This run uses the ASAP7 PDK with modified .lib files. The gates' delay, capacitance and power values were changed, so the results differ from those of the original ASAP7. The other PDK files (.lef, .gds, wire RC) are unchanged.

## config.mk

```make
export PLATFORM = asap7
export DESIGN_NAME = alu_issue_ctrl
export DESIGN_NICKNAME = d
export VERILOG_FILES = /design/src/rtl/alu_issue_ctrl.sv
export SDC_FILE = /design/constraint.sdc
export NUM_CORES = 1
export LEC_CHECK = 0
export BUFFER_PORTS_ARGS = -buffer_cell BUFx2_ASAP7_75t_R
export CORE_AREA = 1.2 1.2 10.2 10.4
export CORNER = WC
export DETAILED_ROUTE_END_ITERATION = 8
export DIE_AREA = 0 0 11.4 11.6
export PLACE_DENSITY = 0.85
export SYNTH_ARGS = -nofsm -noshare
export SYNTH_HDL_FRONTEND = slang
export SYNTH_SLANG_ARGS = --single-unit
export TNS_END_PERCENT = 30
export WC_NLDM_LIB_FILES = /design/modified/asap7sc7p5t_AO_RVT_SS_nldm_211120.lib /design/modified/asap7sc7p5t_INVBUF_RVT_SS_nldm_220122.lib /design/modified/asap7sc7p5t_OA_RVT_SS_nldm_211120.lib /design/modified/asap7sc7p5t_SIMPLE_RVT_SS_nldm_211120.lib /design/modified/asap7sc7p5t_SEQ_RVT_SS_nldm_220123.lib
```

## constraint.sdc

```tcl
# times in ps, capacitances in fF
create_clock -name clk -period 1120 [get_ports clk]
set_input_delay 280 -clock clk [delete_from_list [all_inputs] [get_ports clk]]
set_output_delay 280 -clock clk [all_outputs]
set_load 5 [all_outputs]
```

## src/rtl/alu_issue_ctrl.sv

```systemverilog
// Issue/capture stage for the clocked ALU: registers one request onto the ALU inputs and holds it
// for the opcode's latency, then presents the captured result. Optional ALU_ISSUE_STATS_EN adds counters.
module alu_issue_ctrl #(
  parameter int unsigned N         = 12,
  parameter int unsigned Z_W       = 16,
  parameter int unsigned SHORT_LAT = 1,
  parameter int unsigned LONG_LAT  = 4
) (
  input  logic           clk,
  input  logic           rst,
  input  logic           req_valid,
  output logic           req_ready,
  input  logic [2:0]     req_op,
  input  logic [N-1:0]   req_a,
  input  logic [N-1:0]   req_b,
  output logic [N-1:0]   alu_in1,
  output logic [N-1:0]   alu_in2,
  output logic [2:0]     alu_op,
  input  logic [N-1:0]   alu_out,
  input  logic [Z_W-1:0] alu_z,
  output logic           rsp_valid,
  input  logic           rsp_ready,
  output logic [N-1:0]   rsp_data,
  output logic [Z_W-1:0] rsp_z,
`ifdef ALU_ISSUE_STATS_EN
  output logic [15:0]    op_count,
  output logic [15:0]    long_op_count,
`endif
  output logic           busy
);

  // The counter holds the remaining wait edges, so it is loaded with latency minus one.
  localparam logic [3:0] ShortCnt = 4'(SHORT_LAT - 1);
  localparam logic [3:0] LongCnt  = 4'(LONG_LAT - 1);

  typedef enum logic [1:0] {StIdle, StWait, StResp} state_e;

  state_e         state_q, state_d;
  logic [3:0]     cnt_q, cnt_d;
  logic [N-1:0]   in1_q, in1_d, in2_q, in2_d;
  logic [2:0]     op_q, op_d;
  logic           rsp_valid_q, rsp_valid_d;
  logic [N-1:0]   data_q, data_d;
  logic [Z_W-1:0] z_q, z_d;

  always_comb begin
    state_d     = state_q;
    cnt_d       = cnt_q;
    in1_d       = in1_q;
    in2_d       = in2_q;
    op_d        = op_q;
    rsp_valid_d = rsp_valid_q;
    data_d      = data_q;
    z_d         = z_q;
    unique case (state_q)
      StIdle: begin
        if (req_valid) begin
          in1_d   = req_a;
          in2_d   = req_b;
          op_d    = req_op;
          cnt_d   = (req_op < 3'd3) ? ShortCnt : LongCnt;
          state_d = StWait;
        end
      end
      StWait: begin
        if (cnt_q == 4'd0) begin
          data_d      = alu_out;
          z_d         = alu_z;
          rsp_valid_d = 1'b1;
          state_d     = StResp;
        end else begin
          cnt_d = cnt_q - 4'd1;
        end
      end
      StResp: begin
        if (rsp_ready) begin
          rsp_valid_d = 1'b0;
          op_d        = 3'd0;
          state_d     = StIdle;
        end
      end
      default: state_d = StIdle;
    endcase
  end

  always_ff @(posedge clk or posedge rst) begin
    if (rst) begin
      state_q     <= StIdle;
      cnt_q       <= 4'd0;
      in1_q       <= '0;
      in2_q       <= '0;
      op_q        <= 3'd0;
      rsp_valid_q <= 1'b0;
      data_q      <= '0;
      z_q         <= '0;
    end else begin
      state_q     <= state_d;
      cnt_q       <= cnt_d;
      in1_q       <= in1_d;
      in2_q       <= in2_d;
      op_q        <= op_d;
      rsp_valid_q <= rsp_valid_d;
      data_q      <= data_d;
      z_q         <= z_d;
    end
  end

  assign req_ready = (state_q == StIdle);
  assign busy      = (state_q != StIdle);
  assign alu_in1   = in1_q;
  assign alu_in2   = in2_q;
  assign alu_op    = op_q;
  assign rsp_valid = rsp_valid_q;
  assign rsp_data  = data_q;
  assign rsp_z     = z_q;

`ifdef ALU_ISSUE_STATS_EN
  logic [15:0] op_count_q, long_op_count_q;
  logic        hs;

  // alu_op still holds the opcode on the handshake edge; it clears on that same edge.
  assign hs = (state_q == StResp) && rsp_ready;

  always_ff @(posedge clk or posedge rst) begin
    if (rst) begin
      op_count_q      <= 16'd0;
      long_op_count_q <= 16'd0;
    end else if (hs) begin
      op_count_q <= op_count_q + 16'd1;
      if (op_q >= 3'd3) long_op_count_q <= long_op_count_q + 16'd1;
    end
  end

  assign op_count      = op_count_q;
  assign long_op_count = long_op_count_q;
`endif

endmodule

```

## asap7_excerpts/config.mk

```make
# Some lines of asap7/config.mk
# The design's config.mk overrides what is set with ?=.
export DONT_USE_CELLS          = *x1p*_ASAP7* *xp*_ASAP7*
export DONT_USE_CELLS          += SDF* ICG*
export IO_PLACER_H             ?= M4
export IO_PLACER_V             ?= M5
export PLACE_DENSITY ?= 0.60
export MIN_ROUTING_LAYER       ?= M2
export MIN_CLK_ROUTING_LAYER   ?= M4
export MAX_ROUTING_LAYER       ?= M7
```

## asap7_excerpts/tech.lef

```lef
# Some lines of asap7/lef/asap7_tech_1x_201209.lef
LAYER M2
  TYPE ROUTING ;
  DIRECTION HORIZONTAL ;
  WIDTH 0.018 ;
  PITCH 0.045 0.036 ;
END M2
LAYER M3
  TYPE ROUTING ;
  DIRECTION VERTICAL ;
  PITCH 0.036 ;
  WIDTH 0.018 ;
END M3
LAYER M4
  TYPE ROUTING ;
  DIRECTION HORIZONTAL ;
  PITCH 0.048 ;
  WIDTH 0.024 ;
END M4
LAYER M5
  TYPE ROUTING ;
  DIRECTION VERTICAL ;
  PITCH 0.048 ;
  WIDTH 0.024 ;
END M5
LAYER M6
  TYPE ROUTING ;
  DIRECTION HORIZONTAL ;
  PITCH 0.064 ;
  WIDTH 0.032 ;
END M6
LAYER M7
  TYPE ROUTING ;
  DIRECTION VERTICAL ;
  PITCH 0.064 ;
  WIDTH 0.032 ;
  TYPE ROUTING ;
  DIRECTION VERTICAL ;
END M7
# Some lines of asap7/lef/asap7sc7p5t_28_R_1x_220121a.lef
SITE asap7sc7p5t
  CLASS CORE ;
  SIZE 0.054 BY 0.270 ;
END asap7sc7p5t
```

## asap7_excerpts/setRC.tcl

```tcl
# Some lines of asap7/setRC.tcl
# Resistance in kohm and capacitance in fF, per um of wire. Final timing uses extracted values instead.
set_layer_rc -layer M2 -resistance 4.62311E-02 -capacitance 1.84542E-01
set_layer_rc -layer M3 -resistance 3.63251E-02 -capacitance 1.53955E-01
set_layer_rc -layer M4 -resistance 2.03083E-02 -capacitance 1.89434E-01
set_layer_rc -layer M5 -resistance 1.93005E-02 -capacitance 1.71593E-01
set_layer_rc -layer M6 -resistance 1.18619E-02 -capacitance 1.76146E-01
set_layer_rc -layer M7 -resistance 1.25311E-02 -capacitance 1.47030E-01
set_wire_rc -signal -resistance 3.23151E-02 -capacitance 1.73323E-01
set_wire_rc -clock -resistance 5.13971E-02 -capacitance 1.44549E-01
```

## asap7_excerpts/modified/cells.lib

```liberty
/* modified .lib (not the original values) */
/* Excerpt of the modified library that the flow read. It holds, for a selection of cell families,
   the type with the most total area after synthesis. It also covers part of the worst setup path
   after layout. Delay tables are given for some arcs of that path, cut to the rows and columns near
   its slews and loads. Further tables are examples, with their first few index points only. All
   files have the units and conditions of the first. Other cells, attributes and tables are omitted.
   */
/* /design/modified/asap7sc7p5t_AO_RVT_SS_nldm_211120.lib (modified) */
library (asap7sc7p5t_AO_RVT_SS_nldm_211120) {
  delay_model : table_lookup;
  capacitive_load_unit (1,ff);
  leakage_power_unit : "1pW";
  time_unit : "1ps";
  voltage_unit : "1V";
  input_threshold_pct_fall : 50;
  input_threshold_pct_rise : 50;
  nom_voltage : 0.63;
  output_threshold_pct_fall : 50;
  output_threshold_pct_rise : 50;
  slew_lower_threshold_pct_fall : 10;
  slew_lower_threshold_pct_rise : 10;
  slew_upper_threshold_pct_fall : 90;
  slew_upper_threshold_pct_rise : 90;
  lu_table_template (delay_template_7x7_x1) {
    variable_1 : input_net_transition;
    variable_2 : total_output_net_capacitance;
  }
  cell (AO22x1_ASAP7_75t_R) {
    area : 0.13122;
    leakage_power () {
      value : 1177.89;
    }
    pin (Y) {
      direction : output;
      function : "(A1 * A2) + (B1 * B2)";
      timing () {
        related_pin : "A1";
        timing_sense : positive_unate;
        timing_type : combinational;
        cell_rise (delay_template_7x7_x1) {
          index_1 ("5, 10, 20");
          index_2 ("0.72, 1.44, 2.88");
          values ( \
            "27.2929, 32.3763, 41.3361", \
            "28.5075, 33.5905, 42.5477", \
            "30.8239, 35.9014, 44.8642" \
          );
        }
      }
    }
    pin (A1) {
      direction : input;
      capacitance : 0.302251;
    }
    pin (A2) {
      direction : input;
      capacitance : 0.331191;
    }
    pin (B1) {
      direction : input;
      capacitance : 0.321735;
    }
    pin (B2) {
      direction : input;
      capacitance : 0.343981;
    }
  }
}
/* /design/modified/asap7sc7p5t_INVBUF_RVT_SS_nldm_220122.lib (modified) */
library (asap7sc7p5t_INVBUF_RVT_SS_nldm_211120) {
  lu_table_template (delay_template_7x7_x1) {
    variable_1 : input_net_transition;
    variable_2 : total_output_net_capacitance;
  }
  cell (BUFx2_ASAP7_75t_R) {
    area : 0.0729;
    leakage_power () {
      value : 1433.28;
    }
    pin (Y) {
      direction : output;
      function : "A";
      timing () {
        related_pin : "A";
        timing_sense : positive_unate;
        timing_type : combinational;
        cell_fall (delay_template_7x7_x1) {
          index_1 ("20, 40");
          index_2 ("2.88, 5.76, 11.52");
          values ( \
            "39.1113, 47.3275, 62.4096", \
            "46.4313, 54.6149, 69.5405" \
          );
        }
      }
    }
    pin (A) {
      direction : input;
      capacitance : 0.400135;
    }
  }
  cell (INVx1_ASAP7_75t_R) {
    area : 0.04374;
    leakage_power () {
      value : 502.082;
    }
    pin (Y) {
      direction : output;
      function : "!A";
      timing () {
        related_pin : "A";
        timing_sense : negative_unate;
        timing_type : combinational;
        cell_fall (delay_template_7x7_x1) {
          index_1 ("40, 80, 160");
          index_2 ("0.72, 1.44");
          values ( \
            "22.0944, 28.9462", \
            "29.7963, 39.6735", \
            "40.3209, 53.9599" \
          );
        }
      }
    }
    pin (A) {
      direction : input;
      capacitance : 0.601917;
    }
  }
}
/* /design/modified/asap7sc7p5t_OA_RVT_SS_nldm_211120.lib (modified) */
library (asap7sc7p5t_OA_RVT_SS_nldm_211120) {
  lu_table_template (delay_template_7x7_x1) {
    variable_1 : input_net_transition;
    variable_2 : total_output_net_capacitance;
  }
  power_lut_template (power_template_7x7_x1) {
    variable_1 : input_transition_time;
    variable_2 : total_output_net_capacitance;
  }
  cell (OA21x2_ASAP7_75t_R) {
    area : 0.10206;
    leakage_power () {
      value : 2021.5;
    }
    pin (Y) {
      direction : output;
      function : "(A1 * B) + (A2 * B)";
      timing () {
        related_pin : "A1";
        timing_sense : positive_unate;
        timing_type : combinational;
        cell_rise (delay_template_7x7_x1) {
          index_1 ("5, 10, 20");
          index_2 ("1.44, 2.88");
          values ( \
            "33.821, 40.3194", \
            "35.5358, 42.0432", \
            "39.4024, 45.8788" \
          );
        }
      }
      internal_power () {
        related_pin : "B";
        when : "(!A1 * A2)";
        rise_power (power_template_7x7_x1) {
          index_1 ("5, 10, 20");
          index_2 ("1.44, 2.88");
          values ( \
            "0.145913, 0.152323", \
            "0.143872, 0.150056", \
            "0.140424, 0.146023" \
          );
        }
      }
    }
    pin (A1) {
      direction : input;
      capacitance : 0.425794;
    }
    pin (A2) {
      direction : input;
      capacitance : 0.450627;
    }
    pin (B) {
      direction : input;
      capacitance : 0.441235;
    }
  }
}
/* /design/modified/asap7sc7p5t_SIMPLE_RVT_SS_nldm_211120.lib (modified) */
library (asap7sc7p5t_SIMPLE_RVT_SS_nldm_211120) {
  lu_table_template (delay_template_7x7_x1) {
    variable_1 : input_net_transition;
    variable_2 : total_output_net_capacitance;
  }
  power_lut_template (power_template_7x7_x1) {
    variable_1 : input_transition_time;
    variable_2 : total_output_net_capacitance;
  }
  cell (AND4x1_ASAP7_75t_R) {
    area : 0.10206;
    leakage_power () {
      value : 1424.9;
    }
    pin (Y) {
      direction : output;
      function : "(A * B * C * D)";
      timing () {
        related_pin : "A";
        timing_sense : positive_unate;
        timing_type : combinational;
        cell_rise (delay_template_7x7_x1) {
          index_1 ("5, 10");
          index_2 ("0.72, 1.44, 2.88");
          values ( \
            "57.9904, 67.6319, 83.9931", \
            "59.5274, 69.1345, 85.3737" \
          );
        }
      }
    }
    pin (A) {
      direction : input;
      capacitance : 0.586245;
    }
    pin (B) {
      direction : input;
      capacitance : 0.541597;
    }
    pin (C) {
      direction : input;
      capacitance : 0.537748;
    }
    pin (D) {
      direction : input;
      capacitance : 0.55807;
    }
  }
  cell (NAND2x1_ASAP7_75t_R) {
    area : 0.08748;
    pin (Y) {
      direction : output;
      function : "(!A) + (!B)";
      timing () {
        related_pin : "A";
        timing_sense : negative_unate;
        timing_type : combinational;
        cell_rise (delay_template_7x7_x1) {
          index_1 ("40, 80, 160");
          index_2 ("0.72, 1.44");
          values ( \
            "40.3005, 48.4889", \
            "54.4136, 65.5897", \
            "73.9198, 89.2531" \
          );
        }
      }
    }
    pin (A) {
      direction : input;
      capacitance : 0.675176;
    }
    pin (B) {
      direction : input;
      capacitance : 0.674844;
    }
  }
  cell (NAND3x1_ASAP7_75t_R) {
    area : 0.16038;
    leakage_power () {
      value : 898.225;
    }
    pin (Y) {
      direction : output;
      function : "(!A) + (!B) + (!C)";
    }
    pin (A) {
      direction : input;
      capacitance : 0.879869;
    }
    pin (B) {
      direction : input;
      capacitance : 0.85491;
    }
    pin (C) {
      direction : input;
      capacitance : 0.817074;
    }
  }
  cell (NOR2x1_ASAP7_75t_R) {
    area : 0.08748;
    leakage_power () {
      value : 1487.78;
    }
    pin (Y) {
      direction : output;
      function : "(!A * !B)";
      timing () {
        related_pin : "A";
        timing_sense : negative_unate;
        timing_type : combinational;
        cell_rise (delay_template_7x7_x1) {
          index_1 ("5, 10, 20");
          index_2 ("0.72, 1.44");
          values ( \
            "11.9924, 15.9915", \
            "13.396, 17.4248", \
            "15.8259, 19.8847" \
          );
        }
      }
    }
    pin (A) {
      direction : input;
      capacitance : 0.676948;
    }
    pin (B) {
      direction : input;
      capacitance : 0.688071;
    }
  }
  cell (OR5x1_ASAP7_75t_R) {
    area : 0.11664;
    leakage_power () {
      value : 881.689;
    }
    pin (Y) {
      direction : output;
      function : "(A) + (B) + (C) + (D) + (E)";
      timing () {
        related_pin : "A";
        timing_sense : positive_unate;
        timing_type : combinational;
        cell_rise (delay_template_7x7_x1) {
          index_1 ("5, 10");
          index_2 ("0.72, 1.44, 2.88");
          values ( \
            "25.4059, 30.8544, 41.0328", \
            "27.329, 32.7826, 42.9738" \
          );
        }
      }
      internal_power () {
        related_pin : "E";
        rise_power (power_template_7x7_x1) {
          index_1 ("5, 10, 20");
          index_2 ("0.72, 1.44");
          values ( \
            "0.0691653, 0.0715514", \
            "0.0678277, 0.0702014", \
            "0.0661735, 0.0683223" \
          );
        }
      }
    }
    pin (A) {
      direction : input;
      capacitance : 0.371955;
    }
    pin (B) {
      direction : input;
      capacitance : 0.334749;
    }
    pin (C) {
      direction : input;
      capacitance : 0.333559;
    }
    pin (D) {
      direction : input;
      capacitance : 0.334545;
    }
    pin (E) {
      direction : input;
      capacitance : 0.363186;
    }
  }
  cell (TIEHIx1_ASAP7_75t_R) {
    area : 0.04374;
    leakage_power () {
      value : 0.959242;
    }
    pin (H) {
      direction : output;
      function : "1";
    }
  }
  cell (XOR2x2_ASAP7_75t_R) {
    area : 0.16038;
    leakage_power () {
      value : 4476.48;
    }
    pin (Y) {
      direction : output;
      function : "(A * !B) + (!A * B)";
      timing () {
        related_pin : "A";
        timing_sense : positive_unate;
        timing_type : combinational;
        when : "!B";
        cell_rise (delay_template_7x7_x1) {
          index_1 ("5, 10, 20");
          index_2 ("1.44, 2.88");
          values ( \
            "33.6925, 39.92", \
            "35.1781, 41.3923", \
            "37.7373, 43.9513" \
          );
        }
      }
    }
    pin (A) {
      direction : input;
      capacitance : 0.652386;
    }
    pin (B) {
      direction : input;
      capacitance : 0.69389;
    }
  }
}
/* /design/modified/asap7sc7p5t_SEQ_RVT_SS_nldm_220123.lib (modified) */
library (asap7sc7p5t_SEQ_RVT_SS_nldm_220123) {
  lu_table_template (delay_template_7x7) {
    variable_1 : input_net_transition;
    variable_2 : total_output_net_capacitance;
  }
  power_lut_template (passive_power_template_7x1) {
    variable_1 : input_transition_time;
  }
  cell (DFFASRHQNx1_ASAP7_75t_R) {
    area : 0.37908;
    leakage_power () {
      value : 2843.12;
    }
    pin (QN) {
      direction : output;
      function : "IQN";
      timing () {
        related_pin : "CLK";
        timing_sense : non_unate;
        timing_type : rising_edge;
        cell_fall (delay_template_7x7) {
          index_1 ("20, 40");
          index_2 ("5.76, 11.52");
          values ( \
            "171.571, 214.711", \
            "180.679, 223.865" \
          );
        }
      }
    }
    pin (CLK) {
      direction : input;
      capacitance : 0.325487;
      internal_power () {
        when : "(!D * !RESETN * !SETN * !QN)";
        rise_power (passive_power_template_7x1) {
          index_1 ("5, 10");
          values ( \
            "0.214391, 0.212803" \
          );
        }
      }
    }
    pin (D) {
      direction : input;
      capacitance : 0.395858;
    }
    pin (RESETN) {
      direction : input;
      capacitance : 0.528019;
    }
    pin (SETN) {
      direction : input;
      capacitance : 0.769807;
    }
    ff (IQN,IQNN) {
      clear : "!SETN";
      clocked_on : "CLK";
      next_state : "!D";
      preset : "!RESETN";
    }
  }
}
```

# results with the modified .lib
; Word level (Yosys, flattened, before mapping)
; Index checks and enable logic that the tools add are counted.
[word_totals]
ff_bits = 62
in_bits = 59
[op_classes]
n_addsub = 1
n_eq_ne = 6
n_reduce_logical = 12
mux = 14
order_cmp = 1
[op_table]
columns = operator, n
row1 = AND reduction 3 bit, 4
row2 = 2-to-1 mux 2 bit, 4
row3 = 2-to-1 mux 4 bit, 2
row4 = != test 2 bit (second input constant), 4
row5 = case mux 4 bit (2 select lines), 1
row6 = nonzero test 2 bit, 4
row7 = 2-to-1 mux 3 bit, 2
row8 = case mux 2 bit (3 select lines), 1
row9 = case mux 3 bit (2 select lines), 1
row10 = zero test 4 bit, 1
row11 = AND reduction 2 bit, 2
row12 = subtractor 4 x 1 -> 4 bit (second input constant), 1
row13 = less-than comparator 3 x 2 -> 1 bit (second input constant), 1
row14 = equality test 2 x 1 -> 1 bit (second input constant), 1
row15 = equality test 2 bit (second input constant), 1
row16 = zero test 2 bit, 1
row17 = 2-to-1 mux 1 bit, 2
row18 = case mux 1 bit (2 select lines), 1

; Longest topological paths before layout
[logic_depth]
depth_word = 4
ltp_mapped = 6
mapped_depth_nobuf = 3

; Worst setup path before layout
; Ideal clock, no wire load.
[synth_path]
path_type = reg-to-output
from = register state_q[0]
to = output port req_ready
t_arrival_ps = 392.2
path_slack_ps = 447.8
n_path_buf = 2
stages_incl_launch_ff = 5
cell_sequence = DFFASRHQNx1 > BUFx2 > BUFx2 > NAND2x1 > INVx1
[synth_via]
elab_chain_cells = 1
[synth_rtl]
columns = item, line_no
row1 = from (decl), 38  ; state_e state_q, state_d;
row2 = from (signal assigned), 88  ; state_q <= StIdle;
row3 = from (signal assigned), 97  ; state_q <= state_d;
row4 = zero test 2 bit, 108  ; assign req_ready = (state_q == StIdle);
row5 = to (decl), 12  ; output logic req_ready,
; Every way passes these cells.

; Worst setup path in the final report
[layout_path]
from = register state_q[1]
to = output port req_ready
; The elaborated chain is that of the path after synthesis.

; The excerpt's cells in the synthesized netlist
[synth_cells_by_type]
columns = lib_cell, n, total_area_um2
row1 = DFFASRHQNx1, 62, 23.503
row2 = OA21x2, 54, 5.511
row3 = OR5x1, 28, 3.266
row4 = INVx1, 66, 2.887
row5 = BUFx2, 19, 1.385
row6 = AO22x1, 4, 0.525
row7 = AND4x1, 4, 0.408
row8 = NAND3x1, 2, 0.321
row9 = NOR2x1, 3, 0.262
row10 = NAND2x1, 2, 0.175
row11 = XOR2x2, 1, 0.160
row12 = TIEHIx1, 1, 0.044
row13 = types not in the excerpt (13), 50, 4.797
row14 = all cells, 296, 43.244

; Cell delays on the worst setup path of the routed design
; Extracted parasitics: loads include the wires, and delays are computed at the effective capacitance, not at the whole load.
[layout_launch]
path_type = reg-to-output
launch_clk_at_ps = 85.7
[layout_path_arcs]
columns = lib_cell, pins, edges, input_wire_delay_ps, in_slew_ps, load_fF, arc_delay_ps, out_arrival_ps
row1 = DFFASRHQNx1, CLK -> QN, rise -> fall, 0.0, 38.3, 8.65, 201.0, 286.7
row2 = NAND2x1, A -> Y, fall -> rise, 1.0, 156.9, 1.15, 82.2, 369.9
row3 = INVx1, A -> Y, rise -> fall, 0.1, 88.7, 0.47, 27.4, 397.3
row4 = BUFx2, A -> Y, fall -> fall, 0.0, 29.3, 5.19, 48.8, 446.2
[layout_path_end]
t_arrival_ps = 446.7
t_required_ps = 840.0
path_slack_ps = 393.3

# results with the modified .lib
==> impl_metrics.json <==
{
  "path_clk_slew_ps": 38,
  "finalSetupViolations": 0,
  "grt_max_degree": 63,
  "cts_buffers": 9,
  "fin_setup_tns_ps": 0,
  "synth.area.top_cells": "DFFASRHQNx1 (54%), OA21x2 (13%), OR5x1 (7.6%)",
  "drc": 0,
  "hold_buffers": 0,
  "grt.overflow.total": 0,
  "core-area_sq_um": 79.39,
  "hold_class": "reg2reg",
  "fp.dieArea_sq_um": 132.2,
  "htreeDepth": 3,
  "layout_commonest_cell": "BUFx2",
  "syn_to_final_growth_pct": 30.24,
  "grt_first_pass_wirelength_microns": 1531,
  "ios": 117,
  "ys_types": 25,
  "cts_num_sinks": 62,
  "drv_cap": 0,
  "finalClockSkew_ps": 6.135,
  "cp-end-kind": "output pin",
  "n_antenna_cell": 0,
  "finalPower_mw": 0.2867,
  "cts_tree": "done",
  "fillerInstances": 432,
  "layout_common_cells": "BUFx2 (127), INVx1 (65), DFFASRHQNx1 (62), TIEHIx1 (62), OA21x2 (54)",
  "swShare_pct": 41.16,
  "viasPerCell": 6.396,
  "powerDensity_nw_per_um2": 5090,
  "hpwlAfterDp_microns": 697.4,
  "syn-instance-count": 296,
  "grt_pass1_vias": 3285,
  "pwr-share-clk_pct": 9.0,
  "hold_violations": 0,
  "ys_warn_count": 1,
  "clock_latency_ps": 86,
  "syn_area_sq_um": 43.24,
  "worst_slack_ps": 393.3,
  "cts_max_path_buffers": 2,
  "fin_nets": 526,
  "wl_per_cell_microns": 1.758,
  "pwr-share-seq_pct": 35.8,
  "cts_setup_buffers": 0,
  "yosysTopAreaCell": "DFFASRHQNx1",
  "cts-resized-gates": 0,
  "die_w_microns": 11.40,
  "track_usage_pct": 8.724,
  "crit_path_start_kind": "flip-flop",
  "worst_slew_pin_slew_ps": 237.4,
  "wl_microns": 946,
  "required_ps": 840,
  "cp_max_fo": 14,
  "drive_above_1_share_pct": 47.46,
  "place.port_buffers": 116,
  "wl_m2_microns": 312,
  "internal_power_mw": 0.1683,
  "chipHeight_microns": 11.60,
  "vias": 3441,
  "p_comb_share_pct": 55.3,
  "fin_crit_sh_pct": 64.88,
  "highest_layer": "M5",
  "ys_seq_area_share_pct": 54.35,
  "worstSetupPathType": "reg2out",
  "dr.pass1.iters": 2,
  "place_ws_ps": 498.9,
  "power_switching_mw": 0.1180,
  "wl_m3_microns": 450,
  "rrSetupSlack_ps": 572,
  "vdd_drop_max_mv": 1.349,
  "p_leak_nw": 396.2,
  "maxClockFrequency_mhz": 1376,
  "status": "finished clean",
  "report.final.slew_viol_count": 0,
  "grt_setup_unrepaired": "no",
  "arrival_ps": 447,
  "max-slew-margin-rel_pct": 25.82,
  "synth-seq-cells": 62,
  "root_buffer": "BUFx2",
  "avgSynthCellArea_sq_um": 0.1461,
  "rows": 33,
  "drtIter0Drc": 119,
  "routabilityCongestion": 0.5519,
  "start_util_pct": 54.47,
  "postRouteAntennaNets": 0,
  "yosysTopAreaCellShare_pct": 54.35,
  "period_minus_slack_ps": 726.7,
  "routed-wl-m4_microns": 96
}
-- sequential cells by signal, indices dropped and copies added, names as in the netlist --
signal     flops
cnt_q          4
rsp_valid      1
rsp_data      12
alu_in1       12
rsp_z         16
alu_in2       12
state_q        2
alu_op         3
-- critical path, stage by stage, from the launching register on --
cell and delay [ps]:
DFFASRHQNx1 201, NAND2x1 82, INVx1 27, BUFx2 49
-- synthesized netlist by cell type --
cell type,n
TIEHIx1,1
AO21x1,4
INVx1,66
OA21x2,54
OR3x1,4
OR5x1,28
AND3x1,4
AO32x1,1
DFFASRHQNx1,62
AOI22x1,1
BUFx4f,2
AND4x1,4
AND2x2,1
NAND2x1,2
NAND3x1,2
NOR2x1,3
BUFx2,19
BUFx3,3
OA31x2,1
AO22x1,4
BUFx6f,1
AOI21x1,2
OA211x2,1
OR2x2,25
XOR2x2,1
-- kinds of logic after synthesis --
group                     count (synthesis)  share of synthesized area [%]
buffers and inverters                    91                          11.36
and+or+nand+nor                          73                          17.13
AOI/OAI and AO/OA                        68                          16.69
DFF                                      62                          54.35
xor gates and xnor gates                  1                         0.3709
other                                     1                         0.1011
-- layout make-up --
class | instances | area, sq um | area share, %
repair buffers | 124 | 9.156 | 16.26
well taps | 66 | 1.925 | 3.417
clock buffers | 13 | 1.152 | 2.045
clock inverters | 3 | 0.1750 | 0.3106
flip-flops and latches | 62 | 23.50 | 41.73
multi-input cells | 142 | 14.78 | 26.25
tie cells | 62 | 2.712 | 4.815
inverters | 66 | 2.916 | 5.177
-- path summary, 6_finish.rpt --
check                         endpoint  cells after the start       start
max reg2reg                   rsp_z[2]                      5  state_q[0]
min reg2reg                  rsp_valid                      2   rsp_valid
min                          rsp_valid                      2   rsp_valid
min in group asynchronous    rsp_z[12]                      3         rst
max                          req_ready                      3  state_q[1]
max in group asynchronous  rsp_data[0]                      3         rst
-- power groups by stage --
stage | Sequential (mW) | Combinational [mW] | Clock [mW]
after floorplan | 0.101 | 0.129 | 0
after global placement | 0.104 | 0.157 | 0
after detailed placement | 0.104 | 0.159 | 0
after CTS | 0.103 | 0.159 | 0.0258
after global routing | 0.104 | 0.166 | 0.0278
final | 0.103 | 0.158 | 0.0257
-- per-layer routing --
metal | up-vias | global-route usage, %
M2 | 1791 | 18.48
M1 | 1258 | -
M5 | 0 | 5.374
M4 | 90 | 2.412
M7 | - | 0
M3 | 302 | 16.82
M6 | 0 | 0
-- per-stage QoR --
| stage | cells | hold WS (ps) | instance area (sq um) | utilization (%) |
|---|---|---|---|---|
| after floorplan | 357 | 118.8 | 45.91 | - |
| after global placement | 522 | 123.0 | 55.00 | 69.27 |
| after detailed placement | 522 | 123.0 | 55.00 | 69.27 |
| after CTS | 538 | 122.9 | 56.32 | 70.95 |
| after global routing | 538 | 127.4 | 56.32 | 70.95 |
| final | 538 | 121.9 | 56.32 | 70.95 |
Note: power is estimated with default switching activity, not from simulation.
